**src/rtl/snax_csr_buf_pkg.sv**
```systemverilog
// Shared types and default sizing for the SNAX CSR request buffer.
// csr_req_t is the request record that travels through the request FIFO.
package snax_csr_buf_pkg;

    localparam int DataWidth         = 32;
    localparam int AddrWidth         = 32;
    localparam int DefReqDepth       = 4;
    localparam int DefMaxOutstanding = 4;

    typedef struct packed {
        logic [DataWidth-1:0] data;
        logic [AddrWidth-1:0] addr;
        logic                 write;
    } csr_req_t;

endpackage

```
**src/rtl/snax_csr_req_buffer_if.sv**
```systemverilog
// SNAX CSR request/response port: a request channel and a read-response channel.
// Handshake: a beat transfers on a rising edge where valid && ready; once raised, valid holds and its payload stays stable until that edge.
interface snax_csr_req_buffer_if #(
    parameter int DataWidth = snax_csr_buf_pkg::DataWidth,
    parameter int AddrWidth = snax_csr_buf_pkg::AddrWidth
);

    logic [DataWidth-1:0] req_data;
    logic [AddrWidth-1:0] req_addr;
    logic                 req_write;
    logic                 req_valid;
    logic                 req_ready;
    logic [DataWidth-1:0] rsp_data;
    logic                 rsp_valid;
    logic                 rsp_ready;

    modport master (
        output req_data, req_addr, req_write, req_valid,
        input  req_ready,
        input  rsp_data, rsp_valid,
        output rsp_ready
    );

    modport slave (
        input  req_data, req_addr, req_write, req_valid,
        output req_ready,
        output rsp_data, rsp_valid,
        input  rsp_ready
    );

endinterface

```
**src/rtl/snax_sync_fifo.sv**
```systemverilog
// Generic synchronous FIFO: no fall-through, full/empty/count, synchronous active-high reset.
// Pointers carry one extra wrap bit so full and empty are distinguishable.
module snax_sync_fifo #(
    parameter int Width = 32,
    parameter int Depth = 4
) (
    input  logic                       clk_i,
    input  logic                       rst_i,
    input  logic                       i_push,
    input  logic [Width-1:0]           i_data,
    input  logic                       i_pop,
    output logic [Width-1:0]           o_data,
    output logic                       o_full,
    output logic                       o_empty,
    output logic [$clog2(Depth+1)-1:0] o_count
);

    localparam int IdxW = (Depth > 1) ? $clog2(Depth) : 1;
    localparam int CntW = $clog2(Depth + 1);

    logic [Width-1:0] r_mem [Depth];
    logic [IdxW:0]    r_wptr;
    logic [IdxW:0]    r_rptr;
    logic [IdxW-1:0]  w_widx;
    logic [IdxW-1:0]  w_ridx;
    logic [IdxW-1:0]  w_diff;
    logic             w_do_push;
    logic             w_do_pop;

    // Wrap at Depth-1 explicitly so a single-entry FIFO still toggles only the wrap bit.
    function automatic logic [IdxW:0] next_ptr(input logic [IdxW:0] p);
        if (p[IdxW-1:0] == IdxW'(Depth - 1)) begin
            return {~p[IdxW], {IdxW{1'b0}}};
        end
        return p + (IdxW + 1)'(1);
    endfunction

    assign w_widx    = r_wptr[IdxW-1:0];
    assign w_ridx    = r_rptr[IdxW-1:0];
    assign o_empty   = (r_wptr == r_rptr);
    assign o_full    = (r_wptr[IdxW] != r_rptr[IdxW]) && (w_widx == w_ridx);
    assign w_diff    = w_widx - w_ridx;
    assign o_count   = o_full ? CntW'(Depth) : CntW'(w_diff);
    assign o_data    = o_empty ? '0 : r_mem[w_ridx];
    assign w_do_push = i_push && !o_full;
    assign w_do_pop  = i_pop && !o_empty;

    always_ff @(posedge clk_i) begin
        if (rst_i) begin
            r_wptr <= '0;
            r_rptr <= '0;
        end else begin
            if (w_do_push) begin
                r_wptr <= next_ptr(r_wptr);
            end
            if (w_do_pop) begin
                r_rptr <= next_ptr(r_rptr);
            end
        end
    end

    always_ff @(posedge clk_i) begin
        if (w_do_push) begin
            r_mem[w_widx] <= i_data;
        end
    end

endmodule

```
**src/rtl/snax_csr_req_buffer.sv**
```systemverilog
// Elastic buffer between the translator's CSR port (up) and an accelerator CSR port (dn).
// Reads are issued only while a response slot is reserved for them, so the response FIFO cannot overflow.
module snax_csr_req_buffer #(
    parameter int DataWidth      = snax_csr_buf_pkg::DataWidth,
    parameter int AddrWidth      = snax_csr_buf_pkg::AddrWidth,
    parameter int ReqDepth       = snax_csr_buf_pkg::DefReqDepth,
    parameter int MaxOutstanding = snax_csr_buf_pkg::DefMaxOutstanding
) (
    input  logic                  clk_i,
    input  logic                  rst_i,
    snax_csr_req_buffer_if.slave  up,
    snax_csr_req_buffer_if.master dn,
    output logic                  busy_o,
    output logic                  err_o
);

    localparam int ReqW    = DataWidth + AddrWidth + 1;
    localparam int CredW   = $clog2(MaxOutstanding + 1);
    localparam int ReqCntW = $clog2(ReqDepth + 1);
    localparam int RspCntW = $clog2(MaxOutstanding + 1);

    logic [ReqW-1:0]    w_req_in;
    logic [ReqW-1:0]    w_req_head;
    logic               w_req_full;
    logic               w_req_empty;
    logic               w_req_push;
    logic               w_req_pop;
    logic [ReqCntW-1:0] w_req_count_unused;
    logic               w_head_write;
    logic               w_can_issue;
    logic               w_rd_issue;
    logic               w_rsp_full;
    logic               w_rsp_empty;
    logic               w_rsp_push;
    logic               w_rsp_pop;
    logic [RspCntW-1:0] w_rsp_count_unused;
    logic [CredW-1:0]   r_cred;
    logic               r_err;

    assign w_req_in      = {up.req_write, up.req_addr, up.req_data};
    assign up.req_ready  = !w_req_full;
    assign w_req_push    = up.req_valid && !w_req_full;

    snax_sync_fifo #(
        .Width (ReqW),
        .Depth (ReqDepth)
    ) u_req_fifo (
        .clk_i   (clk_i),
        .rst_i   (rst_i),
        .i_push  (w_req_push),
        .i_data  (w_req_in),
        .i_pop   (w_req_pop),
        .o_data  (w_req_head),
        .o_full  (w_req_full),
        .o_empty (w_req_empty),
        .o_count (w_req_count_unused)
    );

    // A read at the head without a credit blocks everything behind it to keep strict order.
    assign w_head_write  = w_req_head[ReqW-1];
    assign w_can_issue   = !w_req_empty && (w_head_write || (r_cred < CredW'(MaxOutstanding)));
    assign dn.req_valid  = w_can_issue;
    assign dn.req_write  = w_head_write;
    assign dn.req_addr   = w_req_head[DataWidth +: AddrWidth];
    assign dn.req_data   = w_req_head[DataWidth-1:0];
    assign w_req_pop     = w_can_issue && dn.req_ready;
    assign w_rd_issue    = w_req_pop && !w_head_write;

    // A response arriving with no read outstanding is dropped rather than queued.
    assign dn.rsp_ready  = !w_rsp_full;
    assign w_rsp_push    = dn.rsp_valid && !w_rsp_full && (r_cred != '0);
    assign up.rsp_valid  = !w_rsp_empty;
    assign w_rsp_pop     = !w_rsp_empty && up.rsp_ready;

    snax_sync_fifo #(
        .Width (DataWidth),
        .Depth (MaxOutstanding)
    ) u_rsp_fifo (
        .clk_i   (clk_i),
        .rst_i   (rst_i),
        .i_push  (w_rsp_push),
        .i_data  (dn.rsp_data),
        .i_pop   (w_rsp_pop),
        .o_data  (up.rsp_data),
        .o_full  (w_rsp_full),
        .o_empty (w_rsp_empty),
        .o_count (w_rsp_count_unused)
    );

    always_ff @(posedge clk_i) begin
        if (rst_i) begin
            r_cred <= '0;
            r_err  <= 1'b0;
        end else begin
            if (w_rd_issue && !w_rsp_pop) begin
                r_cred <= r_cred + CredW'(1);
            end else if (!w_rd_issue && w_rsp_pop) begin
                r_cred <= r_cred - CredW'(1);
            end
            if (dn.rsp_valid && (r_cred == '0)) begin
                r_err <= 1'b1;
            end
        end
    end

    assign busy_o = !w_req_empty || (r_cred != '0);
    assign err_o  = r_err;

endmodule

```
**src/flat_wrapper.sv**
```systemverilog
// flat-port wrapper written by rule: the top's interface ports become plain ports
module snax_csr_req_buffer_flat 
#(
    parameter int DataWidth      = snax_csr_buf_pkg::DataWidth,
    parameter int AddrWidth      = snax_csr_buf_pkg::AddrWidth,
    parameter int ReqDepth       = snax_csr_buf_pkg::DefReqDepth,
    parameter int MaxOutstanding = snax_csr_buf_pkg::DefMaxOutstanding
)
  (clk_i, rst_i, busy_o, err_o, up_req_data, up_req_addr, up_req_write, up_req_valid, up_req_ready, up_rsp_data, up_rsp_valid, up_rsp_ready, dn_req_data, dn_req_addr, dn_req_write, dn_req_valid, dn_req_ready, dn_rsp_data, dn_rsp_valid, dn_rsp_ready);
  snax_csr_req_buffer_if #(.DataWidth(DataWidth), .AddrWidth(AddrWidth)) up_i ();
  snax_csr_req_buffer_if #(.DataWidth(DataWidth), .AddrWidth(AddrWidth)) dn_i ();
  input  logic clk_i;
  input  logic rst_i;
  output logic busy_o;
  output logic err_o;
  input wire logic [$bits(up_i.req_data)-1:0] up_req_data;
  input wire logic [$bits(up_i.req_addr)-1:0] up_req_addr;
  input wire logic [$bits(up_i.req_write)-1:0] up_req_write;
  input wire logic [$bits(up_i.req_valid)-1:0] up_req_valid;
  output wire logic [$bits(up_i.req_ready)-1:0] up_req_ready;
  output wire logic [$bits(up_i.rsp_data)-1:0] up_rsp_data;
  output wire logic [$bits(up_i.rsp_valid)-1:0] up_rsp_valid;
  input wire logic [$bits(up_i.rsp_ready)-1:0] up_rsp_ready;
  output wire logic [$bits(dn_i.req_data)-1:0] dn_req_data;
  output wire logic [$bits(dn_i.req_addr)-1:0] dn_req_addr;
  output wire logic [$bits(dn_i.req_write)-1:0] dn_req_write;
  output wire logic [$bits(dn_i.req_valid)-1:0] dn_req_valid;
  input wire logic [$bits(dn_i.req_ready)-1:0] dn_req_ready;
  input wire logic [$bits(dn_i.rsp_data)-1:0] dn_rsp_data;
  input wire logic [$bits(dn_i.rsp_valid)-1:0] dn_rsp_valid;
  output wire logic [$bits(dn_i.rsp_ready)-1:0] dn_rsp_ready;
  assign up_i.req_data = up_req_data;
  assign up_i.req_addr = up_req_addr;
  assign up_i.req_write = up_req_write;
  assign up_i.req_valid = up_req_valid;
  assign up_req_ready = up_i.req_ready;
  assign up_rsp_data = up_i.rsp_data;
  assign up_rsp_valid = up_i.rsp_valid;
  assign up_i.rsp_ready = up_rsp_ready;
  assign dn_req_data = dn_i.req_data;
  assign dn_req_addr = dn_i.req_addr;
  assign dn_req_write = dn_i.req_write;
  assign dn_req_valid = dn_i.req_valid;
  assign dn_i.req_ready = dn_req_ready;
  assign dn_i.rsp_data = dn_rsp_data;
  assign dn_i.rsp_valid = dn_rsp_valid;
  assign dn_rsp_ready = dn_i.rsp_ready;
  snax_csr_req_buffer #(.DataWidth(DataWidth), .AddrWidth(AddrWidth), .ReqDepth(ReqDepth), .MaxOutstanding(MaxOutstanding)) u_core (.clk_i(clk_i), .rst_i(rst_i), .up(up_i), .dn(dn_i), .busy_o(busy_o), .err_o(err_o));
endmodule
```
**config.mk**
```make
export PLATFORM = asap7
export DESIGN_NAME = snax_csr_req_buffer_flat
export DESIGN_NICKNAME = d
export VERILOG_FILES = /design/src/rtl/snax_csr_buf_pkg.sv /design/src/rtl/snax_csr_req_buffer_if.sv /design/src/rtl/snax_sync_fifo.sv /design/src/rtl/snax_csr_req_buffer.sv /design/src/flat_wrapper.sv
export SDC_FILE = /design/constraint.sdc
export NUM_CORES = 1
export LEC_CHECK = 0
export ABC_CLOCK_PERIOD_IN_PS = 380
export BUFFER_PORTS_ARGS = -buffer_cell BUFx2_ASAP7_75t_R
export CAP_MARGIN = 25
export CELL_PAD_IN_SITES_DETAIL_PLACEMENT = 0
export CELL_PAD_IN_SITES_GLOBAL_PLACEMENT = 1
export CORE_ASPECT_RATIO = 0.75
export CORE_MARGIN = 1
export CORE_UTILIZATION = 51
export CORNER = BC
export DETAILED_ROUTE_END_ITERATION = 12
export HOLD_SLACK_MARGIN = 15.0
export PLACE_DENSITY = 0.95
export SLEW_MARGIN = 25
export SYNTH_ARGS = -nofsm -noshare
export SYNTH_HDL_FRONTEND = slang
export SYNTH_SLANG_ARGS = --single-unit
```
**constraint.sdc**
```tcl
# times in ps, capacitances in fF
create_clock -name clk_i -period 380 [get_ports clk_i]
set_input_delay 38 -clock clk_i [delete_from_list [all_inputs] [get_ports clk_i]]
set_output_delay 38 -clock clk_i [all_outputs]
set_load 0.5 [all_outputs]
```
After elaboration in Yosys (flattened, before gate mapping)

Memory sizes are Yosys's and may differ from the RTL's. A register that Yosys moved wholly into a read port is not among the register bits.
Cells that the tools add are included.

Flip-flop bits (word level): 16
Bits in writable memories: 388
Bits of input ports: 103
Output and inout bits: 103
Logic and storage cells: 89
Memories: 2

Memory list:

| name                    | depth | bits a word | rd ports | clocked after memory_dff | wr ports | RTL line             | source |
|---|---|---|---|---|---|---|---|
| u_core.u_req_fifo.r_mem | 4     | 65          | 1        | 1                        | 1        | snax_sync_fifo.sv:21 | `logic [Width-1:0] r_mem [Depth];` |
| u_core.u_rsp_fifo.r_mem | 4     | 32          | 1        | 1                        | 1        | snax_sync_fifo.sv:21 |  |

$add $sub $neg: 6
Magnitude comparators: 1
Eq/ne operators: 10
Muxes and demuxes: 32
Bitwise logic cells: 4
Reduce and logical (&&, ||, !) cells: 28

Operators with widths:

| operator                                                            | number |
|---|---|
| 65-bit two-way mux                                                  | 1 |
| 32-bit two-way mux                                                  | 1 |
| 3-bit two-way mux                                                   | 10 |
| 1-bit logical AND                                                   | 16 |
| 1-bit two-way mux                                                   | 16 |
| 3-bit by 1-bit adder with 3-bit output (second input constant)      | 5 |
| 2-bit == test (second input constant)                               | 4 |
| 2-bit two-way mux                                                   | 4 |
| 1-bit zero test                                                     | 7 |
| 3-bit == test                                                       | 2 |
| 2-bit == test                                                       | 2 |
| 1-bit NOT                                                           | 4 |
| 3-bit zero test                                                     | 1 |
| 3-bit less-than comparator (second input constant)                  | 1 |
| 3-bit nonzero test                                                  | 1 |
| 3-bit by 1-bit subtractor with 3-bit output (second input constant) | 1 |
| 1-bit logical OR                                                    | 2 |
| 1-bit inequality test                                               | 2 |
| 2-bit nonzero test                                                  | 1 |

Depth between registers and ports, before layout

Word-level depth: 11
Depth in mapped cells: 8
Mapped depth without buffers: 5

Hierarchy

Synthesis repeated with hierarchy kept, for this count alone.

Cells, all modules: 2303
Area, all modules: 286.001 sq um

Modules (own cells, without submodules):

| module                             | instances | cells an instance | area an instance (sq um) | seq. area each (sq um) |
|---|---|---|---|---|
| snax_sync_fifo (u_core.u_req_fifo) | 1         | 1486              | 184.029                  | 78.149 |
| snax_sync_fifo (u_core.u_rsp_fifo) | 1         | 766               | 96.695                   | 39.658 |
| snax_csr_req_buffer                | 1         | 51                | 5.278                    | 1.166 |

Least setup slack after synthesis

No wires, ideal clock.

Kind: register to register
Start point: register u_core.u_req_fifo.r_wptr[1]
End point: memory u_core.u_req_fifo.r_mem[0][55] (netlist name)
Library setup time: 15.2 ps
Data arrival time: 195.9 ps
Required time: 364.8 ps
Slack: 168.9 ps
Stages on the path, launching flop included: 7
Buffers on the path: 2
Period minus slack after synthesis: 211.1 ps
Cells stage by stage: DFFHQNx1 -> XOR2x2 -> OA31x2 -> AND3x1 -> BUFx3 -> BUFx2 -> AO21x1

Longest elaborated chain between the ends: 7

RTL lines:

| what                                    | RTL line                                        | source |
|---|---|---|
| start, declared                         | snax_sync_fifo.sv:22                            | `logic [IdxW:0] r_wptr;` |
| start signal, assigned                  | snax_sync_fifo.sv:54                            | `r_wptr <= next_ptr(r_wptr);` |
| 2-bit == test                           | snax_sync_fifo.sv:41                            | `assign o_full = (r_wptr[IdxW] != r_rptr[IdxW]) && (w_widx == w_ridx);` |
| 1-bit logical AND                       | snax_sync_fifo.sv:41                            |  |
| 1-bit zero test                         | snax_sync_fifo.sv:45, snax_csr_req_buffer.sv:42 |  |
| 1-bit logical AND                       | snax_csr_req_buffer.sv:42                       | `assign w_req_push = up.req_valid && !w_req_full;` |
| 1-bit logical AND                       | snax_sync_fifo.sv:45                            | `assign w_do_push = i_push && !o_full;` |
| 1-bit two-way mux                       | snax_sync_fifo.sv:63                            | `if (w_do_push) begin` |
| 1-bit two-way mux (not written as such) | snax_sync_fifo.sv:64                            | `r_mem[w_widx] <= i_data;` |
| end, declared                           | snax_sync_fifo.sv:21                            |  |

Parallel ways exist; a longest one is shown, timed or not.

==> impl_metrics.csv <==
group,metric,value,unit
synth,avgSynthCellArea,0.129,sq um
sta,period_needed,354,ps
critical_path,path_class,"register to output pin",
cts,cts-hold-fix-buffers,397,
die,ios,206,
sta,timing.setup.tns,0,ps
layout,flow.area_growth_from_synthesis,17.7,%
cts,clock_path_buffers,3,
critical_path,cp_top_family,"buffers and inverters",
synth,synth_nets,2228,
die,start_util,51.9,%
sta,finalWorstSetupSlack,25.6,ps
critical_path,startpoint_type,"register",
die,row_count,73,
global_routing,grt_overflow,0,
critical_path,cpMaxStageDelayCell,"INVx1",
synth,synthTopCellsByArea,"DFFHQNx1, NAND2x1, OA21x2",
die,core_area,526,sq um
die,die_h,22.0,microns
critical_path,cpPeakStageDelay,73,ps
sta,drv_slew,0,
outcome,outcome,"completed",
cts,cts_setup_buffers,0,
route,drtAntennaViolNets,0,
route,via_count,19600,
sta,fmax,2820,MHz
cts,cts_buffers,21,
critical_path,cp-end-kind,"output pin",
synth,synthCells,2125,
critical_path,rrSetupSlack,78,ps
sta,whs,18.4,ps
layout,drive_above_1_share,43.5,%
synth,async_reset_ff_share,0,%
min_path,hold_end,"u_core.u_req_fifo.r_mem[2][27]",
power,power_density,23200,nW/um^2
sta,final-setup-viol-count,0,
sta,period_share,93.3,%
cts,cts_tree,"done",
min_path,min-delay-start,"up_req_data[27]",
route,vias_per_cell,6.92,
route,wl,5460,microns
sta,hold_viol,0,
synth,ys_ff_latch,408,
flow_run,cap_violations,0,
layout,nNetsFinal,2731,
cts,clk_pin_slew_worst_paths,20,ps
placement,place_ws,105,ps
route,drt_iter0_drc,412,
placement,numPortBuffers,205,
global_routing,grt_pass1_wl,8780,microns
die,die_area,633,sq um
critical_path,r2r_start,"u_core.u_rsp_fifo.r_wptr[0]",
sta,worst_pin_slew,167,ps
sta,rsz0062_at_grt,"false",
cts,cts_htree_levels,1,
layout,mostFrequentLayoutCells,"BUFx2, DFFHQNx1, NAND2x1",
critical_path,cp.depth,5,
placement,globalplace.congestion,0.534,
min_path,hp-class,"input port to register",
global_routing,grt_max_degree,66,
route,drc,0,
critical_path,worstPathMaxFanout,33,
die,fp.dieW,28.7,microns
synth,yosysSeqAreaShare,43.6,%
cts,clock-sinks,408,
cts,post_cts_resized,0,
layout,final_common_cell,"BUFx2",
route,first_pass_iters,4,
power,leakage,198,nW
synth,syn_area,273,sq um
critical_path,cp_data_required_time,342,ps
power,peakVddDrop,9.62,mV
synth,yosysTopAreaCell,"DFFHQNx1",
power,p_total,7.45,mW
global_routing,grt_pass1_vias,18400,
critical_path,ff2ff_path_depth,7,
synth,yosysWarnings,1,
synth,synth_top_flop_cell,"DFFHQNx1",
sta,max-slew-margin-rel,47.7,%
min_path,holdPathStages,5,
global_routing,grt_usage,10.2,%
synth,synth_cell_type_count,30,
cts,clockRootBuffer,"BUFx8",
synth,synth_top_area_share,43.6,%
placement,dp_hpwl,3370,microns
critical_path,critPathBufInv,3,
layout,final_util,61.1,%
sta,skew,8.04,ps
critical_path,path_cells,"BUFx3 -> INVx1 -> OA211x2 -> OA21x2 -> BUFx2",
layout,antenna_cells,0,
route,avgRoutedWirePerCell,1.93,microns
cts,clk_latency,71,ps
critical_path,worstPathArrival,316,ps
critical_path,r2r-end,"u_core.u_rsp_fifo.r_mem[1][5]",
## metal layers
metal  routed length [microns]  vias to the layer above  GRT usage (%)
M7                           0                        -              0
M6                           0                        0              0
M5                         159                        0           1.73
M4                         490                      181           1.91
M3                        2670                     1055           21.6
M2                        2130                    10400           24.0
M1                           -                     7953              -
## synthesized netlist by cell type, drive strengths merged (2+ instances only)
library cell / number
DFFHQN: 408
NAND2: 328
AO21: 261
NOR2: 258
OA21: 228
INV: 211
OA211: 194
BUF: 163
AND3: 13
AND2: 11
XNOR2: 10
XOR2: 8
AOI21: 4
NOR3: 4
OAI21: 4
OR2: 4
OR4: 4
OA31: 3
AOI221: 2
OR3: 2
## how the worst max path moves through the flow
| stage | startpoint | to | slack, ps |
|---|---|---|---|
| 2_1_floorplan | u_core.u_req_fifo.r_wptr[1] | u_core.u_req_fifo.r_mem[0][55] | 169 |
| 3_3_place_gp | register | up_rsp_data[7] | 107 |
| 3_5_place_dp | u_core.u_rsp_fifo.r_wptr[0] | u_core.u_rsp_fifo.r_mem[2][5] | 105 |
| 4_1_cts | register | up_rsp_data[7] | 31 |
| 5_1_grt | register | up_rsp_data[7] | 16 |
| 6_report | register | up_rsp_data[15] | 26 |
## where the power goes
part           leakage, nW  internal, mW  switching [mW]
Clock                 9.06         0.660           0.568
Sequential            61.2          2.79           0.520
Combinational          128          1.80            1.12
Total                  198          5.24            2.21
## area by class of cell
class	instances	area, sq um
fill	2497	204
multi-input combinational	1343	130
sequential	408	119
timing repair buffer	643	48.6
inverter	211	9.23
clock buffer	33	8.79
tap	183	5.34
clock inverter	4	0.452
## registers in the layout (all words and copies together), names as in the netlist, named ones only
register / flops
u_core.u_rsp_fifo.r_rptr: 3
u_core.r_cred: 3
u_core.u_rsp_fifo.r_wptr: 3
u_core.u_req_fifo.r_rptr: 3
u_core.u_rsp_fifo.r_mem: 128
u_core.err_o: 1
u_core.u_req_fifo.r_mem: 260
u_core.u_req_fifo.r_wptr: 3
## worst reg2reg max path, stage by stage (launching register included)
cell,delay [ps]
DFFHQNx1,56
XOR2x1,27
NOR3x1,26
OR4x2,63
BUFx6f,37
NAND2x1,50
OA21x2,18
BUFx2,13
## kinds of logic after synthesis
kind of cell	share of synthesized area [%]
AOI/OAI and AO/OA	26.1
xor gates and xnor gates	1.06
and+or+nand+nor	20.2
DFF	43.6
buffers and inverters	9.07
## per-stage QoR
stage                     cell area, sq um  std cells
final                                  321       2825
after global routing                   321       2825
after CTS                              321       2824
after detailed placement               283       2390
after global placement                 283       2390
after floorplan                        273       2125
(Power assumes the default switching activity.)
